==> src/rtl/vga_sync_decoder.sv <==
// vga_sync_decoder: recovers pixel coordinates, data-enable and line/frame
// strobes from HS/VS/BLANK_N in the pixel-clock domain, measures line and
// frame totals and reports lock against the expected video mode.
module vga_sync_decoder #(
  parameter int unsigned H_TOTAL     = 800,
  parameter int unsigned V_TOTAL     = 525,
  parameter bit          SYNC_POL    = 1'b0,
  parameter int unsigned LOCK_FRAMES = 2
) (
  input  logic        clk,
  input  logic        rst,
  input  logic        i_hs,
  input  logic        i_vs,
  input  logic        i_blank_n,
  output logic [9:0]  o_x,
  output logic [9:0]  o_y,
  output logic        o_de,
  output logic        o_line_start,
  output logic        o_frame_start,
  output logic [11:0] o_h_total,
  output logic [10:0] o_v_total,
  output logic        o_locked,
  output logic        o_err
);

  localparam logic [11:0] H_EXP  = 12'(H_TOTAL);
  localparam logic [10:0] V_EXP  = 11'(V_TOTAL);
  localparam logic [4:0]  LOCK_N = 5'(LOCK_FRAMES);

  typedef enum logic [1:0] {SEARCH, TRACK, LOCKED} state_t;

  state_t      state;
  logic        hs_q, hs_p, vs_q, vs_p;
  logic        hs_edge, vs_edge;
  logic [11:0] h_cnt;
  logic [10:0] v_line;
  logic [11:0] h_total_next;
  logic [10:0] v_count;
  logic        line_de;
  logic [3:0]  good_cnt;
  logic        hv_seen;
  logic        frame_bad;
  logic        h_bad, v_bad, timeout;

  // Sync sampling; the history registers reset to the asserted level so a
  // source already in sync at reset release never yields a spurious edge.
  always_ff @(posedge clk or posedge rst) begin
    if (rst) begin
      hs_q <= SYNC_POL;
      hs_p <= SYNC_POL;
      vs_q <= SYNC_POL;
      vs_p <= SYNC_POL;
    end else begin
      hs_q <= i_hs;
      hs_p <= hs_q;
      vs_q <= i_vs;
      vs_p <= vs_q;
    end
  end

  // Edge detection, measurement values and check conditions.
  always_comb begin
    hs_edge      = (hs_q == SYNC_POL) && (hs_p != SYNC_POL);
    vs_edge      = (vs_q == SYNC_POL) && (vs_p != SYNC_POL);
    h_total_next = (h_cnt == '1) ? '1 : h_cnt + 12'd1;
    v_count      = (hs_edge && (v_line != '1)) ? v_line + 11'd1 : v_line;
    h_bad        = hs_edge && hv_seen && (h_total_next != H_EXP);
    v_bad        = vs_edge && (v_count != V_EXP);
    timeout      = (!hs_edge && (h_cnt == 12'd4094)) ||
                   (hs_edge && !vs_edge && (v_line == 11'd2046));
  end

  // Line and frame length counters with their latched totals.
  always_ff @(posedge clk or posedge rst) begin
    if (rst) begin
      h_cnt     <= '0;
      v_line    <= '0;
      o_h_total <= '0;
      o_v_total <= '0;
    end else begin
      if (hs_edge) begin
        h_cnt     <= '0;
        o_h_total <= h_total_next;
      end else if (h_cnt != '1) begin
        h_cnt <= h_cnt + 12'd1;
      end
      if (vs_edge) begin
        v_line    <= '0;
        o_v_total <= v_count;
      end else begin
        v_line <= v_count;
      end
    end
  end

  // Pixel coordinates, data-enable and strobes.
  always_ff @(posedge clk or posedge rst) begin
    if (rst) begin
      o_de          <= 1'b0;
      o_x           <= '0;
      o_y           <= '0;
      line_de       <= 1'b0;
      o_line_start  <= 1'b0;
      o_frame_start <= 1'b0;
    end else begin
      o_de          <= i_blank_n;
      o_line_start  <= hs_edge;
      o_frame_start <= vs_edge;
      line_de       <= hs_edge ? 1'b0 : (line_de | o_de);
      if (hs_edge)
        o_x <= '0;
      else if (o_de && (o_x != '1))
        o_x <= o_x + 10'd1;
      if (vs_edge)
        o_y <= '0;
      else if (hs_edge && (line_de || o_de) && (o_y != '1))
        o_y <= o_y + 10'd1;
    end
  end

  // Lock FSM; a mismatch at a VS edge closes that frame, so the next frame
  // starts clean rather than inheriting frame_bad.
  always_ff @(posedge clk or posedge rst) begin
    if (rst) begin
      state     <= SEARCH;
      good_cnt  <= '0;
      hv_seen   <= 1'b0;
      frame_bad <= 1'b0;
      o_locked  <= 1'b0;
      o_err     <= 1'b0;
    end else begin
      o_err <= 1'b0;
      if (timeout) begin
        o_err     <= 1'b1;
        o_locked  <= 1'b0;
        state     <= SEARCH;
        good_cnt  <= '0;
        hv_seen   <= 1'b0;
        frame_bad <= 1'b0;
      end else begin
        case (state)
          SEARCH: begin
            if (vs_edge) begin
              state     <= TRACK;
              good_cnt  <= '0;
              hv_seen   <= 1'b0;
              frame_bad <= 1'b0;
            end
          end
          TRACK, LOCKED: begin
            if (hs_edge)
              hv_seen <= 1'b1;
            if (h_bad || v_bad) begin
              o_err     <= 1'b1;
              o_locked  <= 1'b0;
              state     <= TRACK;
              good_cnt  <= '0;
              frame_bad <= !vs_edge;
            end else if (vs_edge) begin
              frame_bad <= 1'b0;
              if ((state == TRACK) && !frame_bad) begin
                if (({1'b0, good_cnt} + 5'd1) >= LOCK_N) begin
                  state    <= LOCKED;
                  o_locked <= 1'b1;
                end else begin
                  good_cnt <= good_cnt + 4'd1;
                end
              end
            end
          end
          default: state <= SEARCH;
        endcase
      end
    end
  end

endmodule

==> config.mk <==
export PLATFORM = ihp-sg13g2
export DESIGN_NAME = vga_sync_decoder
export DESIGN_NICKNAME = d
export VERILOG_FILES = /design/src/rtl/vga_sync_decoder.sv
export SDC_FILE = /design/constraint.sdc
export NUM_CORES = 1
export LEC_CHECK = 0
export BUFFER_PORTS_ARGS = -buffer_cell sg13g2_buf_4
export CORE_ASPECT_RATIO = 0.75
export CORE_MARGIN = 35
export CORE_UTILIZATION = 61
export DETAILED_ROUTE_END_ITERATION = 7
export PLACE_DENSITY = 0.87
export SYNTH_ARGS = -nofsm -noshare
export SYNTH_HDL_FRONTEND = slang
export SYNTH_SLANG_ARGS = --single-unit
==> constraint.sdc <==
create_clock -name clk -period 4.1 [get_ports clk]
set_clock_uncertainty 0.2 [all_clocks]
set_input_delay 0.41 -clock clk [delete_from_list [all_inputs] [get_ports clk]]
set_output_delay 0.41 -clock clk [all_outputs]
set_load 0.01 [all_outputs]
======== Word-level counts from Yosys, hierarchy flattened ========
Index checks and enable logic that the tools add are counted.
word-level totals
  bits in read-only memories .............. 0
  memories ................................ 0
  input bits .............................. 5
  bits in registers ....................... 84
  bits in writable memories ............... 0
  bits in latches ......................... 0
  output and inout port bits .............. 48
operators by class
  magnitude comparators ................... 1
  reductions and logical operators ........ 33
  multipliers ............................. 0
  add/sub/neg operators ................... 6
  shift operators ......................... 0
  equality and inequality tests ........... 17
  bitwise operators ....................... 3
  muxes and demuxes ....................... 41
  divide/modulo/power cells ............... 0
operators by type and width
  operator               count
  $mux 10                4
  $mux 12                3
  $eq 12x12->1 const B   2
  $mux 4                 6
  $mux 11                2
  $add 10x1->10 const B  2
  $ne 10x10->1 const B   2
  $mux 1                 16
  $ne 4x4->1 const B     4
  $logic_and 1x1->1      13
  $add 12x1->12 const B  1
  $mux 2                 6
  $ne 12x10->1 const B   1
  $ne 12x12->1 const B   1
  $reduce_bool 3->1      4
  $add 11x1->11 const B  1
  $eq 11x11->1 const B   1
  $ne 11x10->1 const B   1
  $ne 11x11->1 const B   1
  $pmux 4 s2             1
  $reduce_and 4->1       2
  $reduce_bool 2->1      4
  $ne 3x3->1 const B     2
  $add 4x1->5 const B    1
  other kinds (14)       20

======== Longest topological paths before layout ========
Gate-level depths: netlist of run 1.
  word-level depth ........................ 10
  depth in mapped cells ................... 8
  depth with buffers taken out ............ 7

======== Worst setup path before layout of run 1 ========
Ideal clock, no wire load.
  path type ............................... reg-to-reg
  from .................................... register h_cnt[0]
  to ...................................... register good_cnt[1]
  buffers on the path ..................... 1
  cell stages (with the launch flop) ...... 8
  period minus slack after synthesis ...... 1.448 ns
  path slack .............................. 2.652 ns
  data required time ...................... 3.767 ns
  data arrival time ....................... 1.114 ns
  setup time .............................. 0.133 ns
  cell sequence ........................... dfrbpq_1 > and4_1 > and2_1 > buf_4 > a21oi_2 > a221oi_1 > a221oi_1 > nor3_1
between the ends
  word-level cells in the longest chain between the ends .. 8
  elaborated cells on any way between the ends .. 18
ends and longest elaborated chain
  item                                                  line  source
  from (decl)                                           35    logic [11:0] h_cnt;
  from (signal assigned)                                85    h_cnt <= h_cnt + 12'd1;
  $add 12x1->12 / $eq 12x12->1 (equally long branches)  65    h_total_next = (h_cnt == '1) ? '1 : h_cnt + 12'd1;
  $mux 12                                               65
  $ne 12x10->1                                          67    h_bad = hs_edge && hv_seen && (h_total_next != H_EXP);
  $logic_and 1x1->1                                     67
  $logic_or 1x1->1                                      153   if (h_bad || v_bad) begin
  $mux 4                                                153
  $pmux 4 s2                                            141   case (state)
  $mux 4                                                133   if (timeout) begin
  to (signal assigned)                                  166   good_cnt <= good_cnt + 4'd1;
  to (decl)                                             40    logic [3:0] good_cnt;
Parallel ways exist; a longest one is shown, timed or not.
A chain may end at the register's enable or synchronous reset.

======== Worst setup path after layout of run 1 ========
  from .................................... register v_line[4]
  to ...................................... register good_cnt[3]
between the ends
  word-level cells in the longest chain between the ends .. 9
  elaborated cells on any way between the ends .. 19
ends and longest elaborated chain
  item                                                   line  source
  from (decl)                                            36    logic [10:0] v_line;
  from (signal assigned)                                 91    v_line <= v_count;
  branches (longest 9 deep; another with $add 11x1->11)  -
Several ways; the timed one is not identified.

==> results of run 1 <==
-- cells by family after synthesis --
kind of cell / count (synthesis) / share of synthesized area
buffers and inverters: 26 / 0.0256
AO/OA/AOI/OAI: 46 / 0.0655
XOR/XNOR: 26 / 0.0554
flip-flops: 84 / 0.604
multiplexers: 11 / 0.0293
AND/OR/NAND/NOR: 175 / 0.220
-- flip-flops by register name (all words and copies together), names as in the netlist, 2 cells and up --
register	flops
o_v_total	11
state	2
v_line	11
h_cnt	12
good_cnt	4
o_y	10
o_h_total	12
o_x	10
-- cell usage after synthesis (all sizes together) --
| cell | instances | area, um^2 |
|---|---|---|
| a22oi | 1 | 10.8 |
| nand3 | 13 | 118 |
| and4 | 4 | 58.1 |
| xor2 | 15 | 218 |
| mux2 | 11 | 200 |
| inv | 15 | 83.5 |
| and3 | 6 | 76.2 |
| dfrbpq | 84 | 4120 |
| nand2b | 10 | 90.7 |
| nand2 | 34 | 247 |
| a21oi | 18 | 169 |
| nor4 | 6 | 65.3 |
| a221oi | 2 | 29.0 |
| or2 | 3 | 27.2 |
| nand4 | 7 | 76.2 |
| buf | 11 | 90.7 |
| o21ai | 22 | 200 |
| nor2 | 56 | 406 |
| nor2b | 3 | 27.2 |
| nor3 | 14 | 134 |
| and2 | 19 | 172 |
| a21o | 3 | 38.1 |
| xnor2 | 11 | 160 |
-- power groups by stage --
| stage | clock [mW] | sequential, mW | combinational, mW |
|---|---|---|---|
| 3_3_place_gp | 0 | 1.26 | 0.183 |
| 5_1_grt | 0.552 | 1.25 | 0.210 |
| 3_5_place_dp | 0 | 1.26 | 0.190 |
| 2_1_floorplan | 0 | 1.26 | 0.0994 |
| 6_report | 0.514 | 1.25 | 0.189 |
| 4_1_cts | 0.522 | 1.25 | 0.193 |
-- worst register-to-register path, stage by stage, from the launching register on --
cell	delay, ns
dfrbpq_1	0.24
nand4_1	0.23
nor3_2	0.17
inv_1	0.06
a221oi_1	0.35
a221oi_1	0.25
nor3_1	0.12
-- metal layers --
layer | share of wire | vias to the layer above | routed length (um)
Metal1 | - | 1490 | -
Metal5 | 0.0024 | - | 29
Metal2 | 0.52 | 1286 | 6330
Metal4 | 0.023 | 2 | 277
Metal3 | 0.45 | 61 | 5430
-- area by class of cell --
type / count / area (um^2) / share of cell area
Sequential cell: 84 / 4120 / 0.503
Timing Repair Buffer: 82 / 1000 / 0.122
Inverter: 15 / 83.5 / 0.0102
Multi-Input combinational cell: 258 / 2520 / 0.308
Clock inverter: 12 / 65.3 / 0.00799
Clock buffer: 17 / 392 / 0.0479
-- per-stage QoR --
stage	util	instances	setup WS (ns)	hold WS [ns]
final	0.771	468	2.33	0.0118
after global routing	0.771	468	2.22	0.0127
after CTS	0.771	468	2.35	0.00915
after detailed placement	0.724	436	2.20	0.000637
after global placement	0.724	436	2.27	-0.00390
after floorplan	-	368	1.83	-0.00901
-- worst max path at each step --
stage / to / cells past startpoint
3_3_place_gp: o_v_total[4] / 6
5_1_grt: good_cnt[3] / 6
2_1_floorplan: frame_bad / 1
6_report: good_cnt[3] / 6
3_5_place_dp: v_line[4] / 6
4_1_cts: good_cnt[3] / 6
==> run summary, run 1 <==
wire length per cell -> 25.8 um
Site Rows -> 23
data arrival time of the worst path -> 1.77 ns
crit-path leading delay family -> compound AO/OA/AOI/OAI gates
largest stage delay on the critical path -> 0.35 ns
cell count of the worst hold path -> 0
Worst path slowest cell -> a221oi_1
hold_sp -> vs_q
Die W -> 192 um
synth warn -> 1
Metal4 GRT Util -> 0
root buf cell -> buf_4
antenna cell count -> 0
core area -> 0.0106 mm^2
failing checks -> fanout limit
commonest non-fill, non-tap cell in the layout -> dfrbpq_1
port bufs -> 52
via count -> 2839
most used cell, CP -> a221oi_1
Pint -> 1.60 mW
most frequent cells in the layout -> dfrbpq_1 (84), nor2_1 (56), buf_4 (53)
peak-usage layer in the global routing report -> Metal2
switching fraction of total power -> 0.177
fin. max-slew vios -> 0
setup bufs post-CTS -> 0
Metal3 Resource Use GR -> 0.0872
H-Tree Depth -> 4
drt via density -> 6.07
DP Area -> 0.00767 mm^2
pin count of the biggest net entering global routing -> 17
peak supply drop -> 0.00418 V
max-fanout violation count -> 1
Final Cycle Share -> 0.432
status -> finished, violations left
final instance area -> 0.00818 mm^2
flip-flop and latch count after synthesis -> 84
initial antenna violation count -> 0
clk sink count -> 84
GRT Total Usage -> 0.0537
final WL -> 12100 um
upper clock frequency limit -> 565 MHz
first-pass GRT wire length -> 19300 um
die area -> 0.0310 mm^2
hold endpoint -> vs_p
Final nets -> 463
critical path class -> register to register
vias in the first global route -> 2978
Switching Power -> 346 uW
Post-Synthesis Cell Area -> 0.00681 mm^2
Synth cell types -> 28
DR pass1 iterations -> 4
Final ANT Viol Nets -> 0
Initial Util -> 0.643
worst-path cell chain -> nand4_1 > nor3_2 > inv_1 > a221oi_1 > a221oi_1 > nor3_1
chip height -> 162 um
crit end category -> register
Finish-stage setup viols -> 0
Post-Synthesis Cells -> 368
Power per Cell Area -> 239 mW/mm^2
RSZ-0062 raised after global routing -> false
register area share after synthesis -> 0.604
clk slew on worst S/H paths -> 0.03 ns
Crit Reg-Reg Startpoint -> v_line[4]
part of the power in registers -> 0.640
r2r worst-path depth -> 6
tap cells -> 0
slew margin rel. -> 0.837
clk buf depth -> 2
post-cts resize count -> 0
Layout area overhead -> 20.1%
syn_area_per_cell -> 18.5 um^2
ratio of cells with drive above 1 in the final layout -> 0.154
CTS buffer count -> 17
FF-to-FF End -> good_cnt[3]
Placer Congestion -> 0.520
Worst-Skew Late Latency -> 0.34 ns
combinational share of power -> 0.097
Max-Cap Viols -> 0
WP buf/inv -> 1
Leak Pwr -> 214 nW
Ports -> 53
setup TNS -> 0 ns
Clock power frac -> 0.263
Net Count, Synth -> 373
Req. time, crit path -> 4.10 ns
PnR Total Power -> 1.95 mW
Worst setup SP type -> register
Max FO, Critical Path -> 6
final hold violation count -> 0
FILL cells -> 409
crit path from -> v_line[4]
# DRC -> 0
fin crit period -> 1.77 ns
drt initial violations -> 166
reg-to-reg slack, setup -> 2.33 ns
GRT overflow -> 0
GR Util Metal2 -> 0.132
Detail Placement HPWL -> 9400 um
CTS tree -> built
CTS Hold Bufs -> 3
worst hold path class -> register to register
worst-margin pin slew -> 0.409 ns
(Power assumes the default switching activity.)
==> run 2, diff against run 1 <==
- CORE_UTILIZATION: 61 -> 57
- PLACE_DENSITY: 0.87 -> 0.82
- clock period: 4.1 -> 1.8 ns (I/O delays scaled with it)
==> run summary, run 2 (synthesized netlist as in run 1, its figures left out) <==
drt initial violations -> 142 (-14%)
final hold violation count -> 0 (unchanged)
part of the power in registers -> 0.639 (about the same)
antenna cell count -> 0 (unchanged)
status -> finished, violations left
CTS tree -> built
crit-path leading delay family -> compound AO/OA/AOI/OAI gates
Final ANT Viol Nets -> 0 (unchanged)
failing checks -> fanout limit
switching fraction of total power -> 0.178 (+0.000439)
biggest regs -> h_cnt (12), o_h_total (12)
Initial Util -> 0.597 (-0.0456)
Ports -> 53 (unchanged)
initial antenna violation count -> 0 (unchanged)
Power per Cell Area -> 541 mW/mm^2 (+130%)
clk slew on worst S/H paths -> 0.04 ns (about the same)
Final Cycle Share -> 0.920 (+0.489)
Site Rows -> 24 (+4.3%)
ratio of cells with drive above 1 in the final layout -> 0.156 (+0.00260)
worst-margin pin slew -> 0.360 ns (-0.0489 ns)
Req. time, crit path -> 1.81 ns (-2.29 ns)
peak supply drop -> 0.00784 V (+88%)
vias in the first global route -> 3033 (+1.8%)
drt via density -> 5.96 (-1.8%)
chip height -> 165 um (+2.0%)
root buf cell -> buf_4
# DRC -> 0 (unchanged)
commonest non-fill, non-tap cell in the layout -> dfrbpq_1
fin. max-slew vios -> 0 (unchanged)
WP buf/inv -> 1 (unchanged)
hold_sp -> hs_q
crit end category -> register
Final nets -> 468 (+1.1%)
die area -> 0.0323 mm^2 (+4.2%)
fin crit period -> 1.66 ns (-0.114 ns)
port bufs -> 52 (unchanged)
worst hold path class -> register to register
pin count of the biggest net entering global routing -> 17 (unchanged)
Detail Placement HPWL -> 9790 um (+4.2%)
upper clock frequency limit -> 604 MHz (+6.9%)
data arrival time of the worst path -> 1.66 ns (-0.11 ns)
Max-Cap Viols -> 0 (unchanged)
combinational share of power -> 0.097 (about the same)
cell count of the worst hold path -> 0 (unchanged)
wire length per cell -> 26.1 um (+1.1%)
critical path class -> register to register
via count -> 2818 (-0.74%)
Die W -> 196 um (+2.2%)
H-Tree Depth -> 4 (unchanged)
Worst-Skew Late Latency -> 0.34 ns (about the same)
worst-path cell chain -> nand4_1 > nor3_2 > inv_1 > a221oi_1 > a221oi_1 > nor3_1
Cells after DPL -> 440 (+0.92%)
Leak Pwr -> 251 nW (+18%)
crit path from -> v_line[4]
Switching Power -> 790 uW (+130%)
Max FO, Critical Path -> 6 (unchanged)
Clock power frac -> 0.264 (about the same)
r2r worst-path depth -> 6 (unchanged)
CTS buffer count -> 17 (unchanged)
Layout area overhead -> 20.8%
Worst path slowest cell -> a221oi_1
setup TNS -> 0 ns (unchanged)
Placer Congestion -> 0.519 (about the same)
Worst setup SP type -> register
Pint -> 3.66 mW (+130%)
clk buf depth -> 2 (unchanged)
first-pass GRT wire length -> 19400 um (+0.52%)
Post-Layout Cell Count -> 473 (+1.1%)
Levels on crit path -> 6 (unchanged)
slew margin rel. -> 0.856 (+0.0195)
core area -> 0.0114 mm^2 (+7.6%)
GRT Total Usage -> 0.0525 (-0.00122)
largest stage delay on the critical path -> 0.31 ns (-0.04 ns)
clk sink count -> 84 (unchanged)
Finish-stage setup viols -> 0 (unchanged)
FILL cells -> 518 (+27%)
final WL -> 12300 um (+2.2%)
GRT overflow -> 0 (unchanged)
most used cell, CP -> a221oi_1
most frequent cells in the layout -> dfrbpq_1 (84), nor2_1 (56), buf_4 (53)
max-fanout violation count -> 1 (unchanged)
Crit Reg-Reg Startpoint -> v_line[4]
RSZ-0062 raised after global routing -> false
tap cells -> 0 (unchanged)
DR pass1 iterations -> 4 (unchanged)
run 2: what timing repair did:
action | 4_1_cts | 5_1_grt
resized for setup | 0 | 0
hold buffers | 4 | 0
endpoints found under the hold margin | 6 | 0
setup buffers | 0 | 0
run 2: per-layer routing:
| layer | part of all wire | wire [um] | track usage |
|---|---|---|---|
| Metal4 | 0.012 | 150 | 0.000274 |
| Metal2 | 0.52 | 6350 | 0.122 |
| Metal3 | 0.47 | 5830 | 0.0905 |
| Metal5 | 0 | 0 | 0 |
run 2: power by group through the flow:
| stage | clock network, mW | registers (mW) | logic, mW |
|---|---|---|---|
| 3_5_place_dp | 0 | 2.87 | 0.436 |
| 5_1_grt | 1.26 | 2.85 | 0.485 |
| 2_1_floorplan | 0 | 2.86 | 0.226 |
| 4_1_cts | 1.19 | 2.84 | 0.444 |
| 6_report | 1.17 | 2.84 | 0.433 |
| 3_3_place_gp | 0 | 2.86 | 0.424 |
run 2: cell type report:
cell class              count  area (um^2)  share of cell area
clock buffers              17          392              0.0476
inverters                  15         85.3              0.0104
multi-input cells         258         2520               0.307
flip-flops and latches     84         4120               0.500
repair buffers             87         1050               0.127
clock inverters            12         65.3             0.00794
run 2: worst reg2reg max path: cells and delay by family, from the launching register on:
| kind | cells | stage delay, ns |
|---|---|---|
| DFF | 1 | 0.25 |
| and+or+nand+nor | 3 | 0.50 |
| buffers and inverters | 1 | 0.06 |
| AOI/OAI and AO/OA | 2 | 0.52 |
run 2: metrics by stage:
stage          hold slack, ns  instance area [um^2]  total power, mW  utilization  worst slack (ns)
6_report              0.00980                  8230             4.45        0.721             0.143
5_1_grt                0.0191                  8230             4.59        0.721            0.0297
4_1_cts                0.0108                  8230             4.48        0.721             0.163
3_5_place_dp          0.00157                  7700             3.30        0.675             0.174
3_3_place_gp         -0.00377                  7700             3.28        0.675             0.243
2_1_floorplan        -0.00901                  6810             3.09            -             0.352
run 2: path summary, 6_finish.rpt:
kind | slack, ns | to
hold / removal | 0.01 | hs_p
setup reg to reg | 0.14 | good_cnt[2]
hold reg to reg | 0.01 | hs_p
min in group asynchronous | 0.27 | state[0]
max in group asynchronous | 0.62 | o_h_total[5]
setup / recovery | 0.14 | good_cnt[2]
==> run 3, diff against run 2 <==
- clock period: 1.8 -> 1.9 ns (I/O delays scaled with it)
==> run summary, run 3 (synthesized netlist as in run 1, its figures left out) <==
Layout area overhead -> 20.9%
Site Rows -> 24 (unchanged)
ratio of cells with drive above 1 in the final layout -> 0.156 (unchanged)
Detail Placement HPWL -> 9520 um (-2.7%)
max-fanout violation count -> 1 (unchanged)
Worst setup SP type -> register
clk slew on worst S/H paths -> 0.03 ns (about the same)
fin crit period -> 1.70 ns (+0.0480 ns)
hold slack -> 0.00840 ns (-0.00140 ns)
failing checks -> fanout limit
RSZ-0062 raised after global routing -> false
H-Tree Depth -> 4 (unchanged)
top layer in use -> Metal4
DR WL Metal4 -> 166 um (+11%)
wire length per cell -> 25.8 um (-1.1%)
FILL cells -> 493 (-4.8%)
critical path class -> register to register
Max FO, Critical Path -> 7 (+1)
drt initial violations -> 149 (+4.9%)
worst-margin pin slew -> 0.378 ns (+0.0173 ns)
DR pass1 iterations -> 4 (unchanged)
crit end category -> register
Metal3 wire len -> 5890 um (+1.0%)
status -> finished, violations left
Finish-stage setup viols -> 0 (unchanged)
first-pass GRT wire length -> 19300 um (-0.81%)
# DRC -> 0 (unchanged)
clk buf depth -> 2 (unchanged)
Req. time, crit path -> 1.89 ns (+0.08 ns)
die area -> 0.0323 mm^2 (unchanged)
pin count of the biggest net entering global routing -> 17 (unchanged)
core area -> 0.0114 mm^2 (unchanged)
root buf cell -> buf_4
Ports -> 53 (unchanged)
GRT overflow -> 0 (unchanged)
wl on Metal2 -> 6130 um (-3.4%)
upper clock frequency limit -> 587 MHz (-2.8%)
worst hold path class -> register to register
via count -> 2832 (+0.50%)
biggest regs -> h_cnt (12), o_h_total (12)
Placer Congestion -> 0.519 (unchanged)
drt via density -> 5.99 (+0.50%)
antenna cell count -> 0 (unchanged)
vias in the first global route -> 3045 (+0.40%)
clk sink count -> 84 (unchanged)
setup TNS -> 0 ns (unchanged)
setup bufs post-CTS -> 0 (unchanged)
Final nets -> 468 (unchanged)
initial antenna violation count -> 0 (unchanged)
Final Cycle Share -> 0.897 (-0.0232)
CTS tree -> built
chip height -> 165 um (unchanged)
data arrival time of the worst path -> 1.70 ns (+0.04 ns)
GRT Total Usage -> 0.0514 (-0.00105)
Max-Cap Viols -> 0 (unchanged)
commonest non-fill, non-tap cell in the layout -> dfrbpq_1
port bufs -> 52 (unchanged)
fin. max-slew vios -> 0 (unchanged)
peak supply drop -> 0.00660 V (-16%)
final hold violation count -> 0 (unchanged)
Power per Cell Area -> 511 mW/mm^2 (-5.4%)
final WL -> 12200 um (-1.1%)
Leak Pwr -> 257 nW (+2.3%)
Final ANT Viol Nets -> 0 (unchanged)
Worst-Skew Late Latency -> 0.34 ns (about the same)
CTS buffer count -> 17 (unchanged)
slew margin rel. -> 0.849 (-0.00690)
tap cells -> 0 (unchanged)
most frequent cells in the layout -> dfrbpq_1 (84), nor2_1 (56), buf_4 (53)
Die W -> 196 um (unchanged)
Initial Util -> 0.597 (unchanged)
## run 3: layer usage
metal / track usage / up-vias
Metal5: 0 / -
Metal4: 0.000411 / 0
Metal3: 0.0914 / 52
Metal2: 0.116 / 1274
Metal1: - / 1506
## run 3: cell type report
type,instances,area [um^2],share of cell area
clock buffers,17,392,0.0476
multi-input cells,258,2520,0.306
clock inverters,12,65.3,0.00793
inverters,15,85.3,0.0104
repair buffers,87,1060,0.128
flip-flops and latches,84,4120,0.500
## run 3: critical path, stage by stage, from the launching register on
cell      delay, ns
dfrbpq_1       0.25
and4_1         0.24
and2_1         0.18
a21oi_2        0.09
a221oi_1       0.27
a221oi_1       0.23
nor3_1         0.12
## run 3: final timing paths
| kind | start | end | slack (ns) | cells past startpoint |
|---|---|---|---|---|
| worst min-delay path | vs_q | vs_p | 0.008 | 0 |
| worst max-delay path | h_cnt[0] | good_cnt[1] | 0.20 | 6 |
| worst min register to register | vs_q | vs_p | 0.008 | 0 |
| worst max register to register | h_cnt[0] | good_cnt[1] | 0.20 | 6 |
| max in group asynchronous | rst | good_cnt[1] | 0.68 | 5 |
| min in group asynchronous | rst | o_x[2] | 0.30 | 3 |
## run 3: power by group
group          internal, mW  switching, mW
logic                 0.206          0.207
clock network         0.653          0.452
registers              2.61         0.0858
total                  3.47          0.745
## run 3: timing repair
action,4_1_cts,5_1_grt
hold endpoints to repair,8,1
gates resized for setup,0,0
hold buffers,4,1
## run 3: metrics by stage
step / worst slack, ns / utilization / instances / instance area (um^2) / total power, mW
finish: 0.195 / 0.722 / 473 / 8240 / 4.21
global route: 0.0678 / 0.722 / 473 / 8240 / 4.35
CTS: 0.234 / 0.720 / 472 / 8220 / 4.24
detailed placement: 0.255 / 0.675 / 439 / 7700 / 3.13
global placement: 0.359 / 0.675 / 439 / 7700 / 3.11
floorplan: 0.452 / - / 368 / 6810 / 2.93
